File: src/rtl/peripheral_mpram_axi4_dualport.sv
// AXI4 slave front-end for an external RAM with one write port and one read port.
// The read and write engines run independently, with one memory access per beat.
module peripheral_mpram_axi4_dualport #(
  parameter int  AXI_ID_WIDTH   = 10,
  parameter int  AXI_ADDR_WIDTH = 64,
  parameter int  AXI_DATA_WIDTH = 64,
  parameter int  MEM_WORDS      = 1024,
  localparam int B              = AXI_DATA_WIDTH / 8,
  localparam int LB             = $clog2(B),
  localparam int MW             = $clog2(MEM_WORDS)
) (
  input  logic                      clk_i,
  input  logic                      rst_i,
  // write address
  input  logic [AXI_ID_WIDTH-1:0]   axi_aw_id,
  input  logic [AXI_ADDR_WIDTH-1:0] axi_aw_addr,
  input  logic [7:0]                axi_aw_len,
  input  logic [2:0]                axi_aw_size,
  input  logic [1:0]                axi_aw_burst,
  input  logic                      axi_aw_valid,
  output logic                      axi_aw_ready,
  // write data
  input  logic [AXI_DATA_WIDTH-1:0] axi_w_data,
  input  logic [B-1:0]              axi_w_strb,
  input  logic                      axi_w_last,
  input  logic                      axi_w_valid,
  output logic                      axi_w_ready,
  // write response
  output logic [AXI_ID_WIDTH-1:0]   axi_b_id,
  output logic [1:0]                axi_b_resp,
  output logic                      axi_b_valid,
  input  logic                      axi_b_ready,
  // read address
  input  logic [AXI_ID_WIDTH-1:0]   axi_ar_id,
  input  logic [AXI_ADDR_WIDTH-1:0] axi_ar_addr,
  input  logic [7:0]                axi_ar_len,
  input  logic [2:0]                axi_ar_size,
  input  logic [1:0]                axi_ar_burst,
  input  logic                      axi_ar_valid,
  output logic                      axi_ar_ready,
  // read data
  output logic [AXI_ID_WIDTH-1:0]   axi_r_id,
  output logic [AXI_DATA_WIDTH-1:0] axi_r_data,
  output logic [1:0]                axi_r_resp,
  output logic                      axi_r_last,
  output logic                      axi_r_valid,
  input  logic                      axi_r_ready,
  // memory ports
  output logic                      mem_we_o,
  output logic [MW-1:0]             mem_waddr_o,
  output logic [B-1:0]              mem_wbe_o,
  output logic [AXI_DATA_WIDTH-1:0] mem_wdata_o,
  output logic                      mem_re_o,
  output logic [MW-1:0]             mem_raddr_o,
  input  logic [AXI_DATA_WIDTH-1:0] mem_rdata_i
);

  typedef logic [AXI_ADDR_WIDTH-1:0] addr_t;
  typedef enum logic [1:0] {R_IDLE, R_MEM, R_RESP} r_state_e;
  typedef enum logic [1:0] {W_IDLE, W_DATA, W_RESP} w_state_e;

  localparam logic [1:0] RESP_OKAY   = 2'b00;
  localparam logic [1:0] RESP_SLVERR = 2'b10;

  function automatic logic burst_bad(input logic [7:0] len, input logic [2:0] size,
                                     input logic [1:0] burst);
    logic wrap_len_ok;
    wrap_len_ok = (len == 8'd1) || (len == 8'd3) || (len == 8'd7) || (len == 8'd15);
    return (int'(size) > LB) || (burst == 2'b11) || ((burst == 2'b10) && !wrap_len_ok);
  endfunction

  function automatic logic beat_oor(input addr_t a);
    return (a >> LB) >= addr_t'(MEM_WORDS);
  endfunction

  // WRAP keeps the upper address bits and lets only the low bits inside the window roll over.
  function automatic addr_t next_addr(input addr_t a, input logic [7:0] len,
                                      input logic [2:0] size, input logic [1:0] burst);
    addr_t step, mask, inc;
    step = addr_t'(1) << size;
    mask = ((addr_t'(len) + addr_t'(1)) << size) - addr_t'(1);
    inc  = a + step;
    case (burst)
      2'b00:   return a;
      2'b10:   return (a & ~mask) | (inc & mask);
      default: return inc;
    endcase
  endfunction

  r_state_e r_state_q, r_state_d;
  w_state_e w_state_q, w_state_d;
  logic     ready_en_q;

  logic [AXI_ID_WIDTH-1:0]   ar_id_q, aw_id_q;
  addr_t                     ar_addr_q, aw_addr_q;
  logic [7:0]                ar_len_q, aw_len_q, r_cnt_q, w_cnt_q;
  logic [2:0]                ar_size_q, aw_size_q;
  logic [1:0]                ar_burst_q, aw_burst_q;
  logic                      ar_bad_q, aw_bad_q;
  logic                      r_err_q, r_valid_q, r_last_q;
  logic [AXI_DATA_WIDTH-1:0] r_data_q;
  logic [1:0]                r_resp_q, b_resp_q;
  logic                      w_over_q, w_err_q;
  logic                      r_beat_err, w_beat_err, w_fire, w_err_d;

  assign r_beat_err = ar_bad_q | beat_oor(ar_addr_q);
  assign w_beat_err = aw_bad_q | w_over_q | beat_oor(aw_addr_q);
  assign w_fire     = (w_state_q == W_DATA) && axi_w_valid;
  assign w_err_d    = w_err_q | w_beat_err | (axi_w_last & (w_over_q | (w_cnt_q != aw_len_q)));

  // Ready is held off until the first clock edge after reset is released.
  always_ff @(posedge clk_i or posedge rst_i) begin
    // NOTE: sequential state is updated only with non-blocking assignments.
    if (rst_i) begin
      r_state_q  <= R_IDLE;
      w_state_q  <= W_IDLE;
      ready_en_q <= 1'b0;
    end else begin
      r_state_q  <= r_state_d;
      w_state_q  <= w_state_d;
      ready_en_q <= 1'b1;
    end
  end

  always_comb begin
    // NOTE: every output of this block gets a default first, so no latches are inferred.
    r_state_d    = r_state_q;
    axi_ar_ready = 1'b0;
    mem_re_o     = 1'b0;
    case (r_state_q)
      R_IDLE: begin
        axi_ar_ready = ready_en_q;
        if (axi_ar_valid && ready_en_q) r_state_d = R_MEM;
      end
      R_MEM: begin
        mem_re_o  = !r_beat_err;
        r_state_d = R_RESP;
      end
      R_RESP: if (r_valid_q && axi_r_ready) r_state_d = r_last_q ? R_IDLE : R_MEM;
      default: r_state_d = R_IDLE;
    endcase
  end

  always_ff @(posedge clk_i or posedge rst_i) begin
    if (rst_i) begin
      ar_id_q    <= '0;
      ar_addr_q  <= '0;
      ar_len_q   <= '0;
      ar_size_q  <= '0;
      ar_burst_q <= '0;
      ar_bad_q   <= 1'b0;
      r_cnt_q    <= '0;
      r_err_q    <= 1'b0;
      r_valid_q  <= 1'b0;
      r_data_q   <= '0;
      r_resp_q   <= '0;
      r_last_q   <= 1'b0;
    end else begin
      case (r_state_q)
        R_IDLE: if (axi_ar_valid && axi_ar_ready) begin
          ar_id_q    <= axi_ar_id;
          ar_addr_q  <= axi_ar_addr;
          ar_len_q   <= axi_ar_len;
          ar_size_q  <= axi_ar_size;
          ar_burst_q <= axi_ar_burst;
          ar_bad_q   <= burst_bad(axi_ar_len, axi_ar_size, axi_ar_burst);
          r_cnt_q    <= '0;
        end
        R_MEM: r_err_q <= r_beat_err;
        R_RESP: begin
          // The first R_RESP cycle is the one in which the RAM presents its data.
          if (!r_valid_q) begin
            r_valid_q <= 1'b1;
            r_data_q  <= r_err_q ? '0 : mem_rdata_i;
            r_resp_q  <= r_err_q ? RESP_SLVERR : RESP_OKAY;
            r_last_q  <= (r_cnt_q == ar_len_q);
          end else if (axi_r_ready) begin
            r_valid_q <= 1'b0;
            r_cnt_q   <= r_cnt_q + 8'd1;
            ar_addr_q <= next_addr(ar_addr_q, ar_len_q, ar_size_q, ar_burst_q);
          end
        end
        default: ;
      endcase
    end
  end

  always_comb begin
    w_state_d    = w_state_q;
    axi_aw_ready = 1'b0;
    axi_w_ready  = 1'b0;
    axi_b_valid  = 1'b0;
    mem_we_o     = 1'b0;
    case (w_state_q)
      W_IDLE: begin
        axi_aw_ready = ready_en_q;
        if (axi_aw_valid && ready_en_q) w_state_d = W_DATA;
      end
      W_DATA: begin
        axi_w_ready = 1'b1;
        mem_we_o    = axi_w_valid && !w_beat_err;
        if (axi_w_valid && axi_w_last) w_state_d = W_RESP;
      end
      W_RESP: begin
        axi_b_valid = 1'b1;
        if (axi_b_ready) w_state_d = W_IDLE;
      end
      default: w_state_d = W_IDLE;
    endcase
  end

  always_ff @(posedge clk_i or posedge rst_i) begin
    if (rst_i) begin
      aw_id_q    <= '0;
      aw_addr_q  <= '0;
      aw_len_q   <= '0;
      aw_size_q  <= '0;
      aw_burst_q <= '0;
      aw_bad_q   <= 1'b0;
      w_cnt_q    <= '0;
      w_over_q   <= 1'b0;
      w_err_q    <= 1'b0;
      b_resp_q   <= '0;
    end else if (w_state_q == W_IDLE) begin
      if (axi_aw_valid && axi_aw_ready) begin
        aw_id_q    <= axi_aw_id;
        aw_addr_q  <= axi_aw_addr;
        aw_len_q   <= axi_aw_len;
        aw_size_q  <= axi_aw_size;
        aw_burst_q <= axi_aw_burst;
        aw_bad_q   <= burst_bad(axi_aw_len, axi_aw_size, axi_aw_burst);
        w_cnt_q    <= '0;
        w_over_q   <= 1'b0;
        w_err_q    <= 1'b0;
      end
    end else if (w_fire) begin
      // Once beat len has been accepted, any further beats are dropped and flagged.
      w_cnt_q   <= w_cnt_q + 8'd1;
      aw_addr_q <= next_addr(aw_addr_q, aw_len_q, aw_size_q, aw_burst_q);
      w_err_q   <= w_err_d;
      if (w_cnt_q == aw_len_q) w_over_q <= 1'b1;
      if (axi_w_last) b_resp_q <= w_err_d ? RESP_SLVERR : RESP_OKAY;
    end
  end

  assign axi_r_id    = ar_id_q;
  assign axi_r_data  = r_data_q;
  assign axi_r_resp  = r_resp_q;
  assign axi_r_last  = r_last_q;
  assign axi_r_valid = r_valid_q;
  assign axi_b_id    = aw_id_q;
  assign axi_b_resp  = b_resp_q;
  assign mem_raddr_o = ar_addr_q[LB+MW-1:LB];
  assign mem_waddr_o = aw_addr_q[LB+MW-1:LB];
  assign mem_wbe_o   = mem_we_o ? axi_w_strb : '0;
  assign mem_wdata_o = mem_we_o ? axi_w_data : '0;

endmodule

File: config.mk
export PLATFORM = ihp-sg13g2
export DESIGN_NAME = peripheral_mpram_axi4_dualport
export DESIGN_NICKNAME = d
export VERILOG_FILES = /design/src/rtl/peripheral_mpram_axi4_dualport.sv
export SDC_FILE = /design/constraint.sdc
export NUM_CORES = 1
export LEC_CHECK = 0
export BUFFER_PORTS_ARGS = -buffer_cell sg13g2_buf_2
export CAP_MARGIN = 20
export CORE_UTILIZATION = 40
export CTS_CLUSTER_DIAMETER = 100
export DETAILED_ROUTE_END_ITERATION = 8
export GPL_ROUTABILITY_DRIVEN = 0
export MAX_ROUTING_LAYER = Metal4
export SYNTH_ARGS = -nofsm -noshare
export SYNTH_HDL_FRONTEND = slang
export SYNTH_SLANG_ARGS = --single-unit
File: constraint.sdc
create_clock -name clk_i -period 4.7 [get_ports clk_i]
set_input_delay 0.235 -clock clk_i [delete_from_list [all_inputs] [get_ports clk_i]]
set_output_delay 0.235 -clock clk_i [all_outputs]
set_load 0.005 [all_outputs]
==> results of run 1 <==
[cell usage after synthesis (all sizes together)]
master    n  area [sq um]
o21ai   299          2713
a221oi   36         522.5
or3       8         101.6
nand3   112          1016
a22oi    74         802.8
tiehi     1         7.258
nor2    130         954.4
nor2b    29         266.7
nand2   207          1502
xor2     26         377.4
inv      94         520.7
xnor2    24         348.4
nand4    64         696.7
or4       9         130.6
mux2     53         963.4
buf     333          2950
a21o     48         609.6
nor3     55         513.5
dfrbpq  268         13130
and3     29         368.3
a21oi   139          1266
nand2b  114          1034
and4     24         348.4
tielo     1         7.258
nand3b    8         101.6
nor4     60         729.4
and2    116          1052
or2      22         199.6
[stage by stage]
stage	setup slack, ns	total power [mW]	util (%)	cells
3_3_place_gp	2.329	8.880	44.99	2804
2_1_floorplan	1.968	7.938	-	2384
6_report	2.156	11.41	47.90	2859
3_5_place_dp	2.211	8.973	44.99	2804
5_1_grt	1.930	12.05	47.90	2859
4_1_cts	2.148	11.38	47.90	2859
[layout make-up]
class / instances / share of cell area [%]
clock inverters: 2 / 0.03717
repair buffers: 753 / 16.33
clock buffers: 53 / 6.045
tie cells: 3 / 0.05576
multi-input cells: 1686 / 42.57
inverters: 94 / 1.338
flip-flops and latches: 268 / 33.62
[worst max-delay path by stage]
stage	from	end	slack [ns]	cells after the start
2_1_floorplan	rst_i	ar_addr_q[0]	1.97	1
3_3_place_gp	ar_len_q[1]	ar_addr_q[11]	2.33	11
3_5_place_dp	ar_len_q[1]	ar_addr_q[11]	2.21	11
4_1_cts	aw_addr_q[32]	mem_wdata_o[61]	2.15	9
5_1_grt	aw_addr_q[38]	mem_wdata_o[61]	1.93	9
6_report	ar_len_q[1]	ar_addr_q[10]	2.16	11
[power by group]
part           internal, mW  switching, mW  total (mW)
Clock                  1.61          0.777        2.39
Sequential             4.46          0.619        5.07
Combinational          1.59           2.35        3.94
Total                  7.65           3.75        11.4
[logic make-up (layout without fill, tap and decap cells)]
logic type | count (synthesis) | after routing | share of synthesized area [%]
AO/OA/AOI/OAI | 596 | 596 | 17.80
XOR/XNOR | 50 | 50 | 2.184
buffers and inverters | 427 | 902 | 10.44
flip-flops | 268 | 268 | 39.51
multiplexers | 53 | 53 | 2.899
other | 2 | 3 | 0.04368
AND/OR/NAND/NOR | 987 | 987 | 27.13
[layer usage]
layer	track usage, %	wire [um]	up-vias
Metal2	25.75	44170	8829
Metal5	-	0	-
Metal4	0.3860	3595	0
Metal3	16.70	40220	557
Metal1	-	-	9332
[critical path: cells and delay by family (launching register included)]
kind,cells,cell delay (ns)
buffers and inverters,2,0.35
AOI/OAI and AO/OA,2,0.44
DFF,1,0.21
xor gates and xnor gates,2,0.29
and+or+nand+nor,5,1.11
[flip-flops by register name, summed over array words and instances (netlist names), 2 cells and up]
signal and count:
r_cnt_q 8, w_cnt_q 8, aw_addr_q 64, aw_size_q 3
axi_r_id 10, ar_burst_q 2, w_state_q 2, aw_len_q 8
ar_len_q 8, axi_b_id 10, ar_addr_q 64, ar_size_q 3
r_state_q 2, axi_r_data 64, aw_burst_q 2
==> metrics.log, run 1 <==
INFO  metric tritoncts_num_sinks = about 270
INFO  metric detail_route.vias_per_cell = 6.547
INFO  metric setup_viol = 0
INFO  metric grt_usage = 14.46%
INFO  metric cts_max_level = 3
INFO  metric cts.root.buffer_cell = sg13g2_buf_16
INFO  metric synthesis.area = 33240 sq um
INFO  metric postCtsResizedCells = 0
INFO  metric drc = 0
INFO  metric final_cell_mix = sg13g2_buf_2, sg13g2_o21ai_1, sg13g2_dfrbpq_1
INFO  metric rsz0062_at_grt = false
INFO  metric detailedRoute.firstPassIterationCount = 5
INFO  metric fp.coreArea = 81510 sq um
INFO  metric hold_path_end = ar_size_q[1]
INFO  metric fillers = 4878
INFO  metric cts_made_buffers = 45
INFO  metric worstHoldPathType = in2reg
INFO  metric reg2reg_depth = 11
INFO  metric worst_hold_path.num_cells = 3
INFO  metric irDropWorstVdd = 0.004750 V
INFO  metric grt_pass1_wl = between 100000 and 150000 um
INFO  metric antenna_found_initial = 0
INFO  metric die_height = 323.3 um
INFO  metric n_antenna_cell = 0
INFO  metric timing.clock.skew = slightly above 0.008 ns
INFO  metric route.final.wire_length = about 90000 um
INFO  metric rrSetupSlack = roughly 2.2 ns
INFO  metric yosys_register_bits = 268
INFO  metric dieArea = approximately 100000 sq um
INFO  metric io_buffers = just over 500
INFO  metric pins_over_their_fanout_limit = 0
INFO  metric post_cts.repair.setup_buffers = 0
INFO  metric synth_cell_types = 40
INFO  metric dp_hpwl = 71850 um
INFO  metric reported_max_cap_violation_count = 0
INFO  metric critical_path.reg2reg.startpoint = ar_len_q[1]
INFO  metric placement.cell_area = 36670 sq um
INFO  metric synth.avg_cell_area = 13.95 sq um
INFO  metric final_nets = 3169
INFO  metric globalRoute.totalOverflow = 0
INFO  metric final.min_clock_period = ~2.5 ns
INFO  metric worst_hold_slack = 0.1290 ns
INFO  metric well_tap_count = 0
INFO  metric worstSkewPairLatency = 0.27 ns
INFO  metric slew_headroom = 73.40%
INFO  metric chipWidth = ~320 um
INFO  metric criticalPathCategory = reg2reg
INFO  metric multi_input_area = 16620 sq um
INFO  metric tritoncts = built
INFO  metric critPathMaxStageDelay = 0.32 ns
INFO  metric slowest_stage = sg13g2_or3_1
INFO  metric timing.final.crit_share = 54.12%
INFO  metric worstHoldStart = axi_ar_size[1]
INFO  metric final.setup.tns = 0 ns
INFO  metric grt_max_degree = 9
INFO  metric initialDrtViolationCount = 1336
INFO  metric critical_path_arrival = around 2.7 ns
INFO  metric p_leak = 2879 nW
INFO  metric area_growth_syn_to_layout = 17.49%
INFO  metric crit_required = 4.82 ns
INFO  metric p_per_area = just under 300 nW/um^2
INFO  metric final_layout_size_suffix_gt1_share = 20.18%
INFO  metric yosysWarningCount = 1
INFO  metric cts.reportedPaths.clkPinSlew = 0.03 ns
INFO  metric route.vias.total = 18720
INFO  metric status = finished, final reports clean
INFO  metric synth-seq-area-share = approximately two fifths
INFO  metric worstSetupEndpointType = flip-flop
INFO  metric postSynthCellCount = 2383
INFO  metric floorplan.initialDensity = 40.77%
INFO  metric drv_slew = 0
INFO  metric number_of_global_route_vias_before_repair = 18400
INFO  metric cts_hold_repair.buffers = 0
INFO  metric hold_violations = 0
INFO  metric clockBufferDepth = 3
INFO  metric worstPathMaxFanout = 8
INFO  metric ioPinCount = 506
INFO  metric row_count = 75
INFO  metric ff_latch_area = 13130 sq um
INFO  metric critical_path.cell_chain = buf_1 > and4_1 > buf_1 > xnor2_1 > a221oi_1 > a221oi_1 > nand4_1 > or3_1 > xnor2_1 > or3_1 > nand4_1
INFO  metric most_common_cell_after_layout_fill_and_taps_aside = sg13g2_buf_2
INFO  metric worst-slew-pin-transition = 0.6669 ns
INFO  metric layout.cell_area.non_filler = 39050 sq um
INFO  metric setup.worst_path.start_class = flip-flop
INFO  metric antenna_violating_nets_post_route = 0
INFO  metric reg2reg_to = ar_addr_q[10]
INFO  metric drt-wirelength-per-cell = 30.77 um
INFO  metric fmax = 0.3931 GHz
Note: power is estimated with default switching activity, not from simulation.
==> run 2: changes to the inputs <==
==> constraint.sdc (replaced) <==
create_clock -name clk_i -period 2.25 [get_ports clk_i]
set_input_delay 0.1125 -clock clk_i [delete_from_list [all_inputs] [get_ports clk_i]]
set_output_delay 0.1125 -clock clk_i [all_outputs]
set_load 0.005 [all_outputs]
==> run 2 against run 1 <==
Routed wire length is 4.9% higher. Register-to-register slack worse by 2.0 ns. Count of clock-buffer cells in the layout decreased by 3. Clock skew decreased by 0.0012 ns. Final cell count increased by 5.7%. First-iteration DRC count decreased by 3.1%. Power grew 110%. Flip-flop and latch count stayed put. Largest cell class unchanged.
==> metrics.log, run 2 (synthesis gave the netlist of run 1 again) <==
INFO  metric status = finished, final reports clean
INFO  metric setup_viol = 0 (unchanged)
INFO  metric route.metal4.wl = 3754 um (+4.4%)
INFO  metric tritoncts = built
INFO  metric clockBufferDepth = 3 (unchanged)
INFO  metric dp_slack = 0.1627 ns (-2.049 ns)
INFO  metric route.vias.total = 19560 (+4.5%)
INFO  metric worstSkewPairLatency = 0.27 ns (about the same)
INFO  metric criticalPathCategory = reg2reg
INFO  metric globalRoute.totalOverflow = 0 (unchanged)
INFO  metric critical_path_arrival = 2.23 ns (-0.44 ns)
INFO  metric antenna_found_initial = 0 (unchanged)
INFO  metric reg2reg_to = aw_addr_q[13]
INFO  metric most_common_cell_after_layout_fill_and_taps_aside = sg13g2_buf_2
INFO  metric setup.worst_path.start_class = flip-flop
INFO  metric final_layout_size_suffix_gt1_share = 19.98% (-0.20 points)
INFO  metric grt_pass1_wl = 137500 um (+4.8%)
INFO  metric route.final.wire_length = 92310 um (+4.9%)
INFO  metric cts_max_level = 3 (unchanged)
INFO  metric reg2reg_depth = 12 (+1)
INFO  metric worst_hold_path.num_cells = 3 (unchanged)
INFO  metric rsz0062_at_grt = false
INFO  metric tritoncts_num_sinks = 268 (unchanged)
INFO  metric drc = 0 (unchanged)
INFO  metric fp.coreArea = 81510 sq um (unchanged)
INFO  metric cts.root.buffer_cell = sg13g2_buf_16
INFO  metric io_buffers = 503 (unchanged)
INFO  metric p_per_area = 583.5 nW/um^2 (+100%)
INFO  metric worstHoldStart = axi_ar_burst[0]
INFO  metric detailedRoute.firstPassIterationCount = 5 (unchanged)
INFO  metric routedLengthmetal2 = 47680 um (+8.0%)
INFO  metric n_antenna_cell = 0 (unchanged)
INFO  metric hold_path_end = ar_burst_q[0]
INFO  metric slew_headroom = 85.62% (+12 points)
INFO  metric cts_made_buffers = 44 (-2.2%)
INFO  metric fmax = 0.4746 GHz (+21%)
INFO  metric worst-slew-pin-transition = 0.3605 ns (-0.3063 ns)
INFO  metric row_count = 75 (unchanged)
INFO  metric detail_route.vias_per_cell = 6.469 (-1.2%)
INFO  metric drv_slew = 0 (unchanged)
INFO  metric gr-max-usage-layer = Metal2
INFO  metric cts.reportedPaths.clkPinSlew = 0.02 ns (about the same)
INFO  metric metal3_wirelength = 40870 um (+1.6%)
INFO  metric irDropWorstVdd = 0.01108 V (+130%)
INFO  metric number_of_global_route_vias_before_repair = 19140 (+4.0%)
INFO  metric grt_usage = 15.20% (+0.73 points)
INFO  metric final.setup.tns = 0 ns (unchanged)
INFO  metric worstSetupEndpointType = flip-flop
INFO  metric reported_max_cap_violation_count = 0 (unchanged)
INFO  metric worstHoldPathType = in2reg
INFO  metric pins_over_their_fanout_limit = 0 (unchanged)
INFO  metric die_height = 323.3 um (unchanged)
INFO  metric final.min_clock_period = 2.107 ns (-0.4367 ns)
INFO  metric drt-wirelength-per-cell = 30.54 um (-0.77%)
INFO  metric grt_max_degree = 9 (unchanged)
INFO  metric initialDrtViolationCount = 1294 (-3.1%)
INFO  metric grt_util_metal4 = 0.2519% (-0.13 points)
INFO  metric worstPathMaxFanout = 8 (unchanged)
INFO  metric rrSetupSlack = 0.14 ns (-2.01 ns)
INFO  metric final_cell_mix = sg13g2_buf_2, sg13g2_o21ai_1, sg13g2_buf_1
INFO  metric setup_ws = 0.1431 ns (-2.013 ns)
INFO  metric chipWidth = 323.3 um (unchanged)
INFO  metric hold_violations = 0 (unchanged)
INFO  metric dp_hpwl = 73280 um (+2.0%)
INFO  metric grt_use_metal2 = 27.49% (+1.7 points)
INFO  metric ioPinCount = 506 (unchanged)
INFO  metric antenna_violating_nets_post_route = 0 (unchanged)
INFO  metric well_tap_count = 0 (unchanged)
INFO  metric final_nets = 3332 (+5.1%)
INFO  metric p_leak = 2799 nW (-2.8%)
INFO  metric fin_util = 50.57% (+2.7 points)
INFO  metric floorplan.initialDensity = 40.77% (unchanged)
INFO  metric critical_path.reg2reg.startpoint = aw_size_q[0]
INFO  metric timing.clock.skew = 0.006818 ns (-0.001243 ns)
INFO  metric timing.final.crit_share = 93.64% (+40 points)
INFO  metric area_growth_syn_to_layout = 24.01%
INFO  metric groute.layer.metal3.usage = 17.32% (+0.61 points)
INFO  metric dieArea = 104500 sq um (unchanged)
INFO  metric crit_required = 2.38 ns (-2.44 ns)
run 2: cell types whose count changed in the layout (fill, tap and decap cells not counted), moves of 2 or more:
cell,delta
sg13g2_inv_2,-2
sg13g2_buf_1,+36
sg13g2_nor4_1,-3
sg13g2_nor4_2,+3
sg13g2_buf_2,+22
sg13g2_inv_1,+4
sg13g2_dlygate4sd3_1,+103
run 2: area by class of cell:
cell class	instances	area, sq um
clock buffers	50	2268
flip-flops and latches	268	13130
repair buffers	917	8582
clock inverters	5	29.03
tie cells	3	21.77
inverters	94	526.2
multi-input cells	1686	16660
fillers	4675	40290
run 2: what timing repair did:
action / CTS / global route
setup buffers: 0 / 6
gates resized for setup: 2 / 7
hold buffers: 97 / 6
pin swaps: 0 / 3
hold endpoints to repair: 97 / 6
endpoints found under the setup margin: 35 / 65
run 2: worst max-delay path by stage:
stage	startpoint	to	slack (ns)	depth (start not counted)
after floorplan	ar_len_q[3]	ar_addr_q[11]	0.21	14
after global placement	ar_len_q[2]	ar_addr_q[11]	0.22	11
after detailed placement	ar_len_q[1]	ar_addr_q[11]	0.16	11
after CTS	aw_addr_q[38]	mem_wdata_o[12]	0.03	8
after global routing	ar_size_q[0]	ar_addr_q[11]	0.001	11
final	aw_size_q[0]	aw_addr_q[13]	0.14	12
run 2: stage by stage:
stage	instance area [sq um]	hold WS [ns]	cells	total power, mW
6_report	41220	0.04757	3023	24.05
3_3_place_gp	37150	0.2706	2859	18.75
2_1_floorplan	33250	0.2081	2384	16.55
4_1_cts	41040	0.0007398	3011	23.89
3_5_place_dp	37150	0.2746	2859	18.92
5_1_grt	41220	0.001455	3023	25.36
run 2: worst max-delay path, stage by stage, from the launching register on:
cell             delay [ns]
sg13g2_dfrbpq_1        0.22
sg13g2_buf_2           0.15
sg13g2_buf_1           0.15
sg13g2_nor2b_1         0.13
sg13g2_mux2_1          0.14
sg13g2_nor3_1          0.05
sg13g2_nor4_1          0.25
sg13g2_nand4_1         0.21
sg13g2_nor4_2          0.20
sg13g2_buf_1           0.15
sg13g2_a21oi_2         0.07
sg13g2_a21o_1          0.13
sg13g2_a221oi_1        0.13
run 2: report_power, final:
group          internal, mW  total (mW)  switching, mW
Sequential             9.31        10.7           1.36
Clock                  3.24        4.81           1.57
Combinational          3.56        8.57           5.01
run 2: routing by layer:
metal	part of all wire (%)	vias up
Metal1	-	9660
Metal2	52	9231
Metal3	44	666
Metal4	4.1	0
Metal5	0	-
